===== config.mk =====
export PLATFORM = ihp-sg13g2
export DESIGN_NAME = cell_sort_ctrl
export DESIGN_NICKNAME = d
export VERILOG_FILES = /design/src/rtl/cell_sort_ctrl.sv
export SDC_FILE = /design/constraint.sdc
export NUM_CORES = 1
export LEC_CHECK = 0
export BUFFER_PORTS_ARGS = -buffer_cell sg13g2_buf_2
export CORE_MARGIN = 25
export CORE_UTILIZATION = 40
export DETAILED_ROUTE_END_ITERATION = 6
export GPL_TIMING_DRIVEN = 0
export PLACE_DENSITY_LB_ADDON = 0.1
export SYNTH_ARGS = -nofsm -noshare
export SYNTH_HDL_FRONTEND = slang
export SYNTH_SLANG_ARGS = --single-unit

===== constraint.sdc =====
create_clock -name clk -period 2.1 [get_ports clk]
set_input_delay 0.105 -clock clk [delete_from_list [all_inputs] [get_ports clk]]
set_output_delay 0.105 -clock clk [all_outputs]
set_load 0.005 [all_outputs]

===== src/rtl/cell_sort_ctrl.sv =====
// cell_sort_ctrl: frame sequencer for one cell_sort instance, with shadow-bank readout.
// Optional idle-timeout frame close: define CELL_SORT_CTRL_TIMEOUT_EN.
`default_nettype none

module cell_sort_ctrl #(
   parameter int SORTB    = 8,
   parameter int METAB    = 32,
   parameter int DEPTH    = 8,
   parameter int SORT_LAT = 2,
   parameter int TIMEOUT  = 255
) (
   input  logic                         clk,
   input  logic                         rst_n,
   input  logic [SORTB-1:0]             s_data_i,
   input  logic [METAB-1:0]             s_meta_i,
   input  logic                         s_valid_i,
   input  logic                         s_last_i,
   output logic                         s_ready_o,
   output logic                         sort_rst_o,
   output logic [SORTB-1:0]             sort_data_o,
   output logic [METAB-1:0]             sort_meta_o,
   output logic                         sort_dav_o,
   input  logic [DEPTH-1:0][SORTB-1:0]  sort_data_i,
   input  logic [DEPTH-1:0][METAB-1:0]  sort_meta_i,
   output logic [SORTB-1:0]             m_data_o,
   output logic [METAB-1:0]             m_meta_o,
   output logic [$clog2(DEPTH)-1:0]     m_rank_o,
   output logic                         m_valid_o,
   output logic                         m_last_o,
   input  logic                         m_ready_i,
   output logic [15:0]                  frame_cnt_o
);

   localparam int RANKB = $clog2(DEPTH);
   localparam int NRESB = $clog2(DEPTH + 1);
   localparam int DLB   = $clog2(SORT_LAT + 2);

   generate
      if (TIMEOUT < 1) begin : g_timeout_chk
         $error("cell_sort_ctrl: TIMEOUT must be at least 1");
      end
   endgenerate

   typedef enum logic [2:0] {
      FILL  = 3'd0,
      DRAIN = 3'd1,
      HOLD  = 3'd2,
      SNAP  = 3'd3,
      CLEAR = 3'd4
   } in_state_t;

   typedef enum logic {
      RD_IDLE   = 1'b0,
      RD_ACTIVE = 1'b1
   } rd_state_t;

   in_state_t          in_state, in_next;
   rd_state_t          rd_state, rd_next;
   logic [15:0]        cnt;
   logic [DLB-1:0]     dcnt;
   logic [NRESB-1:0]   nres;
   logic [RANKB-1:0]   rd_ptr;
   logic [15:0]        frame_cnt;
   logic [SORTB-1:0]   shadow_k [DEPTH];
   logic [METAB-1:0]   shadow_m [DEPTH];

   logic s_hs;
   logic m_hs;
   logic m_final;
   logic bank_free;
   logic drain_done;
   logic timeout;

   assign s_ready_o  = (in_state == FILL);
   assign sort_rst_o = (in_state == CLEAR);
   assign s_hs       = s_valid_i & s_ready_o;
   assign m_valid_o  = (rd_state == RD_ACTIVE);
   assign m_last_o   = m_valid_o && (NRESB'(rd_ptr) == (nres - NRESB'(1)));
   assign m_hs       = m_valid_o & m_ready_i;
   assign m_final    = m_hs & m_last_o;
   // The final readout beat frees the bank in the same cycle it is taken.
   assign bank_free  = (rd_state == RD_IDLE) | m_final;
   assign drain_done = (dcnt == DLB'(SORT_LAT));
   assign m_data_o   = shadow_k[rd_ptr];
   assign m_meta_o   = shadow_m[rd_ptr];
   assign m_rank_o   = rd_ptr;
   assign frame_cnt_o = frame_cnt;

`ifdef CELL_SORT_CTRL_TIMEOUT_EN
   logic [15:0] idle_cnt;

   always_ff @(posedge clk or negedge rst_n) begin
      if (!rst_n) begin
         idle_cnt <= '0;
      end else if ((in_state != FILL) || s_hs) begin
         idle_cnt <= '0;
      end else if ((cnt != 16'd0) && !s_valid_i && (idle_cnt != 16'hFFFF)) begin
         idle_cnt <= idle_cnt + 16'd1;
      end
   end

   // Fires on the TIMEOUT-th consecutive idle cycle of a non-empty frame.
   assign timeout = (in_state == FILL) && (cnt != 16'd0) && !s_valid_i &&
                    (idle_cnt == 16'(TIMEOUT - 1));
`else
   assign timeout = 1'b0;
`endif

   always_ff @(posedge clk or negedge rst_n) begin
      if (!rst_n) begin
         in_state <= CLEAR;
         rd_state <= RD_IDLE;
      end else begin
         in_state <= in_next;
         rd_state <= rd_next;
      end
   end

   always_comb begin
      in_next = in_state;
      case (in_state)
         FILL:    if ((s_hs && s_last_i) || timeout) in_next = DRAIN;
         DRAIN:   if (drain_done) in_next = bank_free ? SNAP : HOLD;
         HOLD:    if (bank_free) in_next = SNAP;
         SNAP:    in_next = CLEAR;
         CLEAR:   in_next = FILL;
         default: in_next = CLEAR;
      endcase
   end

   always_comb begin
      rd_next = rd_state;
      if (in_state == SNAP) begin
         rd_next = RD_ACTIVE;
      end else if (m_final) begin
         rd_next = RD_IDLE;
      end
   end

   always_ff @(posedge clk or negedge rst_n) begin
      if (!rst_n) begin
         sort_dav_o  <= 1'b0;
         sort_data_o <= '0;
         sort_meta_o <= '0;
      end else begin
         sort_dav_o <= s_hs;
         if (s_hs) begin
            sort_data_o <= s_data_i;
            sort_meta_o <= s_meta_i;
         end
      end
   end

   always_ff @(posedge clk or negedge rst_n) begin
      if (!rst_n) begin
         cnt  <= '0;
         dcnt <= '0;
      end else begin
         if (in_state == SNAP) begin
            cnt <= '0;
         end else if (s_hs && (cnt != 16'hFFFF)) begin
            cnt <= cnt + 16'd1;
         end
         if (in_state != DRAIN) begin
            dcnt <= '0;
         end else if (!drain_done) begin
            dcnt <= dcnt + DLB'(1);
         end
      end
   end

   always_ff @(posedge clk or negedge rst_n) begin
      if (!rst_n) begin
         nres      <= '0;
         frame_cnt <= '0;
         for (int i = 0; i < DEPTH; i++) begin
            shadow_k[i] <= '0;
            shadow_m[i] <= '0;
         end
      end else if (in_state == SNAP) begin
         nres      <= (cnt >= 16'(DEPTH)) ? NRESB'(DEPTH) : cnt[NRESB-1:0];
         frame_cnt <= frame_cnt + 16'd1;
         for (int i = 0; i < DEPTH; i++) begin
            shadow_k[i] <= sort_data_i[i];
            shadow_m[i] <= sort_meta_i[i];
         end
      end
   end

   // A snapshot restarts readout at rank 0 even if it lands on a final beat.
   always_ff @(posedge clk or negedge rst_n) begin
      if (!rst_n) begin
         rd_ptr <= '0;
      end else if (in_state == SNAP) begin
         rd_ptr <= '0;
      end else if (m_hs) begin
         rd_ptr <= m_last_o ? '0 : rd_ptr + RANKB'(1);
      end
   end

endmodule

`default_nettype wire


==> out/qor.csv, run 1 <==
metric,value,unit
"area leader, netlist",dfrbpq_1,
R2R depth,9,
post-detailed-routing wire length,93410,um
share of cells above drive strength 1,27.99,%
clock latency on the worst-skew pair,0.29,ns
Hold Crit Class,primary input to flip-flop,
ys flop type,dfrbpq_1,
# port buffers,468,
TAP cells,0,
synth top area cells,"dfrbpq_1 61%, mux2_1 22%, mux4_1 9.3%",
Cell variety after synth,33,
top-count cell post-synth,dfrbpq_1,
vias per inst,6.170,
Yosys warning total,1,
I/O Pins,469,
Layout Cells excl Fill,2172,
CTS Buffer Depth,3,
post-synthesis sequential area ratio,60.97,%
Chip Width,335.6,um
Num CTS Buffers,60,
Setup crit end,shadow_m[38],
DR WL Metal3,43060,um
ANT nets after route,0,
leakage,2600,nW
slew margin rel.,80.60,%
"top cells by count, synth","406 x dfrbpq_1, 401 x mux2_1, 80 x mux4_1",
critical path required time,2.27,ns
gr ovfl total,0,
maximum vdd ir drop,7.536,mV
global-route wire length before repair,130900,um
Fin Hold WS,0.04457,ns
PwrDens,727.4,nW/um2
ANT cells,0,
CTS tree,built,
DIE AREA,112600,um2
Core Region,80830,um2
vias in the first global route,15110,
Final nets,2533,
Yosys reg bits,406,
Fin Clk Skew,0.01101,ns
Setup crit start kind,flip-flop,
worst slew pin tran,0.4864,ns
Critical Path Source,in_state[1],
GPL Wtd Cong,0.5837,
R2R Setup Slk,0.13,ns
Total Routing Usage GR,10.64,%
utilization after layout,57.96,%
syn avg cell area,28.69,um2
postcts setup bufs,0,
status,finished clean,
Overall Power,34.08,mW
drt initial violations,703,
max-fanout violation count,0,
routed vias,13400,
routed len/inst,43.00,um
Final Cycle Share,94.00,%
post-route DRC violation count,0,
Root Driver,buf_16,
"CTS clk-pin slew, worst paths",0.02,ns
worst r2r src,in_state[1],
Initial Utilization,40.35,%
FILL cells,3812,
DRT Metal2 WL,48590,um
final setup fails,0,
fin. max-slew vios,0,
min Tclk post-route,1.974,ns
CTS H-tree depth,3,
Fmax,506.6,MHz
worst hold stages,3,
Die Height,335.6,um
cells after synthesis,1137,
clk sink count,406,
Max Cap Violations,0,
endpoints failing hold,0,
reg2reg end,shadow_m[38],
pin count of the biggest net entering global routing,9,
"Arr. time, crit path",2.14,ns
critical path class,flip-flop to flip-flop,
placed insts,1746,
share of the synthesized area in the top cell type,60.97,%
syn nets,1502,
Crit. End Element,flip-flop,
setup TNS,0,ns
dpl hpwl,70910,um
DR WL Metal4,1759,um
row cnt,75,
worst-path maximum fanout,8,
first-pass detailed-route iteration total,4,
initial antenna violation count,0,
Syn Std Cell Area,32620,um2
Syn-to-layout area delta,43.63,%
## layout make-up
class | count | area (um2) | area share [%]
repair buffers | 970 | 11280 | 24.08
flip-flops and latches | 406 | 19890 | 42.46
inverters | 14 | 76.20 | 0.1627
clock inverters | 1 | 7.258 | 0.01549
plain buffers | 75 | 656.8 | 1.402
clock buffers | 65 | 2948 | 6.293
multi-input cells | 641 | 11990 | 25.59
## worst max-delay path, stage by stage (launching register included)
cell      delay (ns)
dfrbpq_1        0.19
buf_2           0.09
buf_1           0.19
and3_1          0.17
buf_2           0.12
buf_2           0.13
buf_2           0.22
buf_1           0.21
buf_1           0.31
mux2_1          0.23
## what timing repair did
item / CTS / global route
endpoints found under the setup margin: 72 / 90
resized for setup: 20 / 18
hold buffers: 361 / 0
endpoints found under the hold margin: 362 / 0
pin swaps: 0 / 0
## per-layer routing
metal   part of all wire (%)  up-vias  global-route usage, %
Metal5                     0        -                      0
Metal4                   1.9        0                 0.2269
Metal3                    46      170                  17.57
Metal2                    52     6539                  25.54
Metal1                     -     6693                      -
## where the power goes
group	switching, mW	internal, mW	total [mW]
logic	4.00	6.49	10.5
clock network	2.33	4.50	6.83
registers	1.27	15.5	16.8
total	7.59	26.5	34.1
## stage by stage
step / instance area (um2) / setup slack (ns)
final: 46850 / 0.1259
after global routing: 46850 / -0.01073
after CTS: 46800 / 0.005836
after detailed placement: 37890 / -0.3875
after global placement: 36870 / -3.499
after floorplan: 32620 / 0.9229
## cells by family after synthesis
logic type | synth area share [%]
compound gates | 0.7172
xor+xnor | 1.246
buf+inv | 2.264
flops | 60.97
mux | 31.65
simple gates | 3.148
## sequential cells by signal (all words and copies together), names as in the netlist, 2 cells and up
register and count:
cnt 16, dcnt 2, frame_cnt_o 16, in_state 3, m_rank_o 3, nres 4
shadow_k 64, shadow_m 256, sort_data_o 8, sort_meta_o 32
## cell usage in the layout, fill, tap and decap left out
master,instances
a21o_1,1
a21oi_1,9
a221oi_1,3
a22oi_1,3
and2_1,5
and3_1,4
and4_1,1
buf_1,147
buf_16,65
buf_2,523
buf_4,11
buf_8,3
dfrbpq_1,405
dfrbpq_2,1
dlygate4sd3_1,361
inv_1,14
inv_2,1
mux2_1,401
mux4_1,80
nand2_1,17
nand2b_1,4
nand3_1,13
nand3b_1,3
nand4_1,9
nor2_1,19
nor2_2,1
nor2b_1,2
nor3_1,14
nor3_2,2
nor4_1,8
nor4_2,1
o21ai_1,7
or2_1,3
or3_1,2
or4_1,1
xnor2_1,24
xor2_1,4
## worst min-delay path by stage
stage,from,to,slack [ns]
finish,s_last_i,in_state[0],0.04
global route,s_last_i,in_state[0],0.01
CTS,s_last_i,in_state[0],0.001
detailed placement,frame_cnt_o[15],frame_cnt_o[15],0.27
global placement,dcnt[1],dcnt[0],0.27
floorplan,m_ready_i,m_rank_o[2],0.18
(Power assumes the default switching activity.)
==> inputs of run 2 (changes only) <==
ABC_AREA = 1   (was not set)
==> out/qor.csv, run 2 <==
metric,value,unit
Largest Register,shadow_m,
register area,19890,um2
biggest regs,"shadow_m: 256 flops, shadow_k: 64 flops, sort_meta_o: 32 flops",
final setup fails,0,
GPL Wtd Cong,0.5821,
"Arr. time, crit path",1.88,ns
Metal2 Resource Use GR,32.09,%
global-route wire length before repair,164400,um
CTS tree,built,
dpl hpwl,95050,um
worst-path maximum fanout,8,
Fmax,504.7,MHz
DIE AREA,113900,um2
first-pass detailed-route iteration total,5,
DP Worst Slack,-0.6652,ns
Yosys warning total,1,
post-synthesis sequential area ratio,60.19,%
endpoints failing hold,0,
Cell variety after synth,29,
DR WL Metal3,57290,um
critical path required time,2.00,ns
GRT Max-Usage Layer,Metal2,
"CTS clk-pin slew, worst paths",0.03,ns
most frequent cells in the layout,"503 x buf_2, 405 x dfrbpq_1, 352 x mux2_1, 348 x dlygate4sd3_1, 199 x buf_1",
Root Driver,buf_16,
syn avg cell area,22.12,um2
Final nets,2901,
Yosys reg bits,406,
share of cells above drive strength 1,25.00,%
post-route DRC violation count,0,
routed vias,16220,
ys flop type,dfrbpq_1,
max-fanout violation count,0,
"most common cell after layout, fill and taps aside",buf_2,
Chip Width,337.4,um
Fin Clk Skew,0.009240,ns
fin. max-slew vios,0,
drt initial violations,1214,
gr ovfl total,0,
post-detailed-routing wire length,121800,um
Hold Crit Class,primary input to flip-flop,
FILL cells,4003,
DRT Metal2 WL,60050,um
Die Height,337.4,um
Syn Std Cell Area,33040,um2
final worst slack,0.1185,ns
routed len/inst,47.97,um
min Tclk post-route,1.981,ns
synth top area cells,"dfrbpq_1 60%, mux2_1 19%, a221oi_1 3.0%",
DR WL Metal4,4340,um
CTS H-tree depth,3,
Core Region,81240,um2
Crit. End Element,primary output,
Max Cap Violations,0,
pin count of the biggest net entering global routing,9,
slew margin rel.,80.37,%
TAP cells,0,
area of the multi-input gates,11740,um2
ANT nets after route,0,
RSZ-0062 raised after global routing,yes,
grt Metal3 use,23.14,%
Metal4 GRT Util,0.4770,%
worst slew pin tran,0.4922,ns
Syn-to-layout area delta,44.05,%
vias per inst,6.387,
cells after synthesis,1494,
Initial Utilization,40.67,%
vias in the first global route,17380,
share of the synthesized area in the top cell type,60.19,%
"top cells by count, synth","406 x dfrbpq_1, 352 x mux2_1, 101 x buf_1",
clock latency on the worst-skew pair,0.29,ns
max reg flops,256,
clk sink count,406,
Final Cycle Share,94.36,%
initial antenna violation count,0,
CTS Buffer Depth,3,
Num CTS Buffers,60,
Setup crit start kind,flip-flop,
Total Routing Usage GR,13.73,%
ANT cells,0,
critical path class,flip-flop to primary output,
row cnt,75,
status,finished clean,
top-count cell post-synth,dfrbpq_1,
"area leader, netlist",dfrbpq_1,
# port buffers,468,
I/O Pins,469,
syn nets,1859,
utilization after layout,58.59,%
maximum vdd ir drop,11.66,mV
leakage,2556,nW
PwrDens,745.3,nW/um2
run 2: cell type report:
cell class | count | area share (%)
clock inverters | 1 | 0.01525
inverters | 78 | 0.9301
clock buffers | 65 | 6.194
multi-input cells | 892 | 24.66
flip-flops and latches | 406 | 41.79
plain buffers | 114 | 2.264
repair buffers | 984 | 24.15
run 2: per-stage QoR:
stage / area (um2) / instances / setup TNS, ns / hold slack (ns) / total power [mW]
2_1_floorplan: 33040 / 1494 / 0 / 0.2020 / 22.34
3_3_place_gp: 37290 / 1962 / -1323.21 / 0.2532 / 27.01
3_5_place_dp: 38500 / 2129 / -26.92 / 0.2596 / 27.64
4_1_cts: 47490 / 2541 / 0 / 0.0002676 / 35.24
5_1_grt: 47600 / 2540 / 0 / 0.0004421 / 36.79
6_report: 47600 / 2540 / 0 / 0.03017 / 35.48
run 2: metal layers:
layer	share of wire [%]	up-vias
Metal2	49	7989
Metal4	3.6	7
Metal1	-	7743
Metal5	0.13	-
Metal3	47	484
run 2: cells by family after synthesis:
group	share of synthesized area [%]
xor+xnor	0.6589
compound gates	8.370
flops	60.19
buf+inv	4.343
mux	19.33
simple gates	7.105
run 2: power breakdown:
group | switching [mW] | total (mW) | internal, mW
Sequential | 1.21 | 16.7 | 15.5
Combinational | 6.12 | 11.8 | 5.70
Clock | 2.41 | 6.91 | 4.50
Total | 9.75 | 35.5 | 25.7
run 2: what timing repair did:
| action | 4_1_cts | 5_1_grt |
|---|---|---|
| pin swaps | 7 | 3 |
| hold buffers | 348 | 0 |
| setup buffers | 1 | 0 |
| gates resized for setup | 98 | 25 |
| hold endpoints to repair | 348 | 0 |
| setup endpoints to repair | 75 | 58 |
run 2: final timing paths:
check | startpoint | to | slack (ns) | cells after the start
worst min-delay path | sort_meta_i[152] | shadow_m[120] | 0.03 | 2
min in group asynchronous | rst_n | shadow_m[139] | 0.49 | 3
max in group asynchronous | rst_n | frame_cnt_o[8] | 1.00 | 5
worst min register to register | dcnt[0] | dcnt[0] | 0.26 | 1
worst max-delay path | m_rank_o[1] | m_meta_o[21] | 0.12 | 9
worst max register to register | in_state[1] | shadow_m[89] | 0.17 | 10
run 2: worst max-delay path, stage by stage (launching register included):
cell	delay [ns]
dfrbpq_2	0.23
inv_4	0.08
buf_8	0.10
buf_1	0.09
buf_2	0.16
buf_1	0.21
buf_4	0.22
nand3_1	0.17
a22oi_1	0.18
buf_2	0.13
==> inputs of run 3 (changes only) <==
ABC_AREA = not set   (was 1)
CELL_PAD_IN_SITES_DETAIL_PLACEMENT = 0   (was not set)
CELL_PAD_IN_SITES_GLOBAL_PLACEMENT = 2   (was not set)
==> out/qor.csv, run 3 (synthesis gave the netlist of run 1 again) <==
metric,value,unit
status,finished clean,
min Tclk post-route,1.946,ns
Final nets,2530,
global-route wire length before repair,128000,um
# port buffers,468,
postcts setup bufs,0,
post-layout instance area,46760,um2
Root Driver,buf_16,
routed len/inst,41.99,um
worst slew pin tran,0.4656,ns
initial antenna violation count,0,
ANT nets after route,0,
CTS tree,built,
I/O Pins,469,
Core Region,80830,um2
Setup crit start kind,flip-flop,
critical path class,flip-flop to flip-flop,
dpl cell area,37890,um2
Chip Width,335.6,um
Max Cap Violations,0,
critical path required time,2.27,ns
Crit. End Element,flip-flop,
Overall Power,33.97,mW
"CTS clk-pin slew, worst paths",0.03,ns
slew margin rel.,81.43,%
leakage,2596,nW
DR WL Metal4,1380,um
clock latency on the worst-skew pair,0.29,ns
Num CTS Buffers,60,
RSZ-0062 raised after global routing,no,
Total Routing Usage GR,10.37,%
DR WL Metal3,42140,um
"most common cell after layout, fill and taps aside",buf_2,
post-route DRC violation count,0,
clk sink count,406,
"Arr. time, crit path",2.11,ns
Layout Cells excl Fill,2169,
PwrDens,726.4,nW/um2
gr ovfl total,0,
CTS Buffer Depth,3,
routed vias,13150,
dpl hpwl,71340,um
setup TNS,0,ns
endpoints failing hold,0,
biggest regs,"shadow_m: 256 flops, shadow_k: 64 flops, sort_meta_o: 32 flops",
most frequent cells in the layout,"527 x buf_2, 405 x dfrbpq_1, 401 x mux2_1, 358 x dlygate4sd3_1, 148 x buf_1",
row cnt,75,
post-detailed-routing wire length,91090,um
GPL Wtd Cong,0.5752,
TAP cells,0,
pin count of the biggest net entering global routing,9,
Final Cycle Share,92.65,%
vias in the first global route,15110,
final setup fails,0,
worst-path maximum fanout,8,
top sig layer,Metal5,
vias per inst,6.064,
drt initial violations,613,
Fmax,513.9,MHz
max-fanout violation count,0,
first-pass detailed-route iteration total,4,
placed insts,1746,
ANT cells,0,
Syn-to-layout area delta,43.36,%
fin. max-slew vios,0,
Hold Crit Class,primary input to flip-flop,
utilization after layout,57.85,%
Largest Register,shadow_m,
max reg flops,256,
DRT Metal2 WL,47530,um
DIE AREA,112600,um2
maximum vdd ir drop,14.50,mV
CTS H-tree depth,3,
Fin Clk Skew,0.005987,ns
share of cells above drive strength 1,27.99,%
Initial Utilization,40.35,%
Die Height,335.6,um
-- run 3: cell types whose count changed in the layout (fill, tap and decap cells not counted), moves of 51 or more --
cell,previous run,this run
nand2b_1,57,4
o21ai_1,76,7
buf_1,199,148
inv_1,74,14
a221oi_1,68,3
nand2_1,93,17
mux4_1,0,80
-- run 3: power by group --
group / internal (mW) / switching, mW
Clock: 4.50 / 2.36
Sequential: 15.5 / 1.26
Combinational: 6.46 / 3.90
Total: 26.5 / 7.51
-- run 3: through the flow --
stage | hold WS [ns] | worst slack (ns)
floorplan | 0.1759 | 0.9229
global route | 0.004619 | 0.007261
global placement | 0.2691 | -3.375
detailed placement | 0.2747 | -0.3162
CTS | 0.0008381 | 0.0005609
finish | 0.02927 | 0.1543
-- run 3: layer usage --
layer,vias up,global-route usage [%]
Metal5,-,0
Metal3,125,17.35
Metal2,6356,24.84
Metal4,2,0
Metal1,6670,-
-- run 3: area by class of cell --
class | instances | area [um2]
buffer | 75 | 655.0
clock buffer | 65 | 2948
clock inverter | 1 | 7.258
fill | 3865 | 34070
inverter | 14 | 76.20
multi-input combinational | 641 | 11990
sequential | 406 | 19890
timing repair buffer | 967 | 11190
-- run 3: worst max-delay path: stages (launching register included) --
cell	delay, ns
dfrbpq_1	0.18
buf_2	0.09
buf_1	0.17
and3_1	0.16
buf_2	0.11
buf_2	0.10
buf_1	0.27
buf_2	0.23
buf_1	0.27
mux2_1	0.23
-- run 3: repair_timing --
action	in CTS	in global routing
hold endpoints to repair	358	0
hold buffers	358	0
resized for setup	16	15
setup endpoints to repair	39	110
-- run 3: worst paths after layout --
check / startpoint / to / slack, ns / cells past startpoint
max in group asynchronous: rst_n / sort_meta_o[10] / 0.81 / 6
hold reg to reg: frame_cnt_o[15] / frame_cnt_o[15] / 0.28 / 1
setup / recovery: in_state[1] / shadow_m[134] / 0.15 / 9
min in group asynchronous: rst_n / shadow_m[251] / 0.37 / 3
setup reg to reg: in_state[1] / shadow_m[134] / 0.15 / 9
hold / removal: sort_meta_i[154] / shadow_m[122] / 0.03 / 2
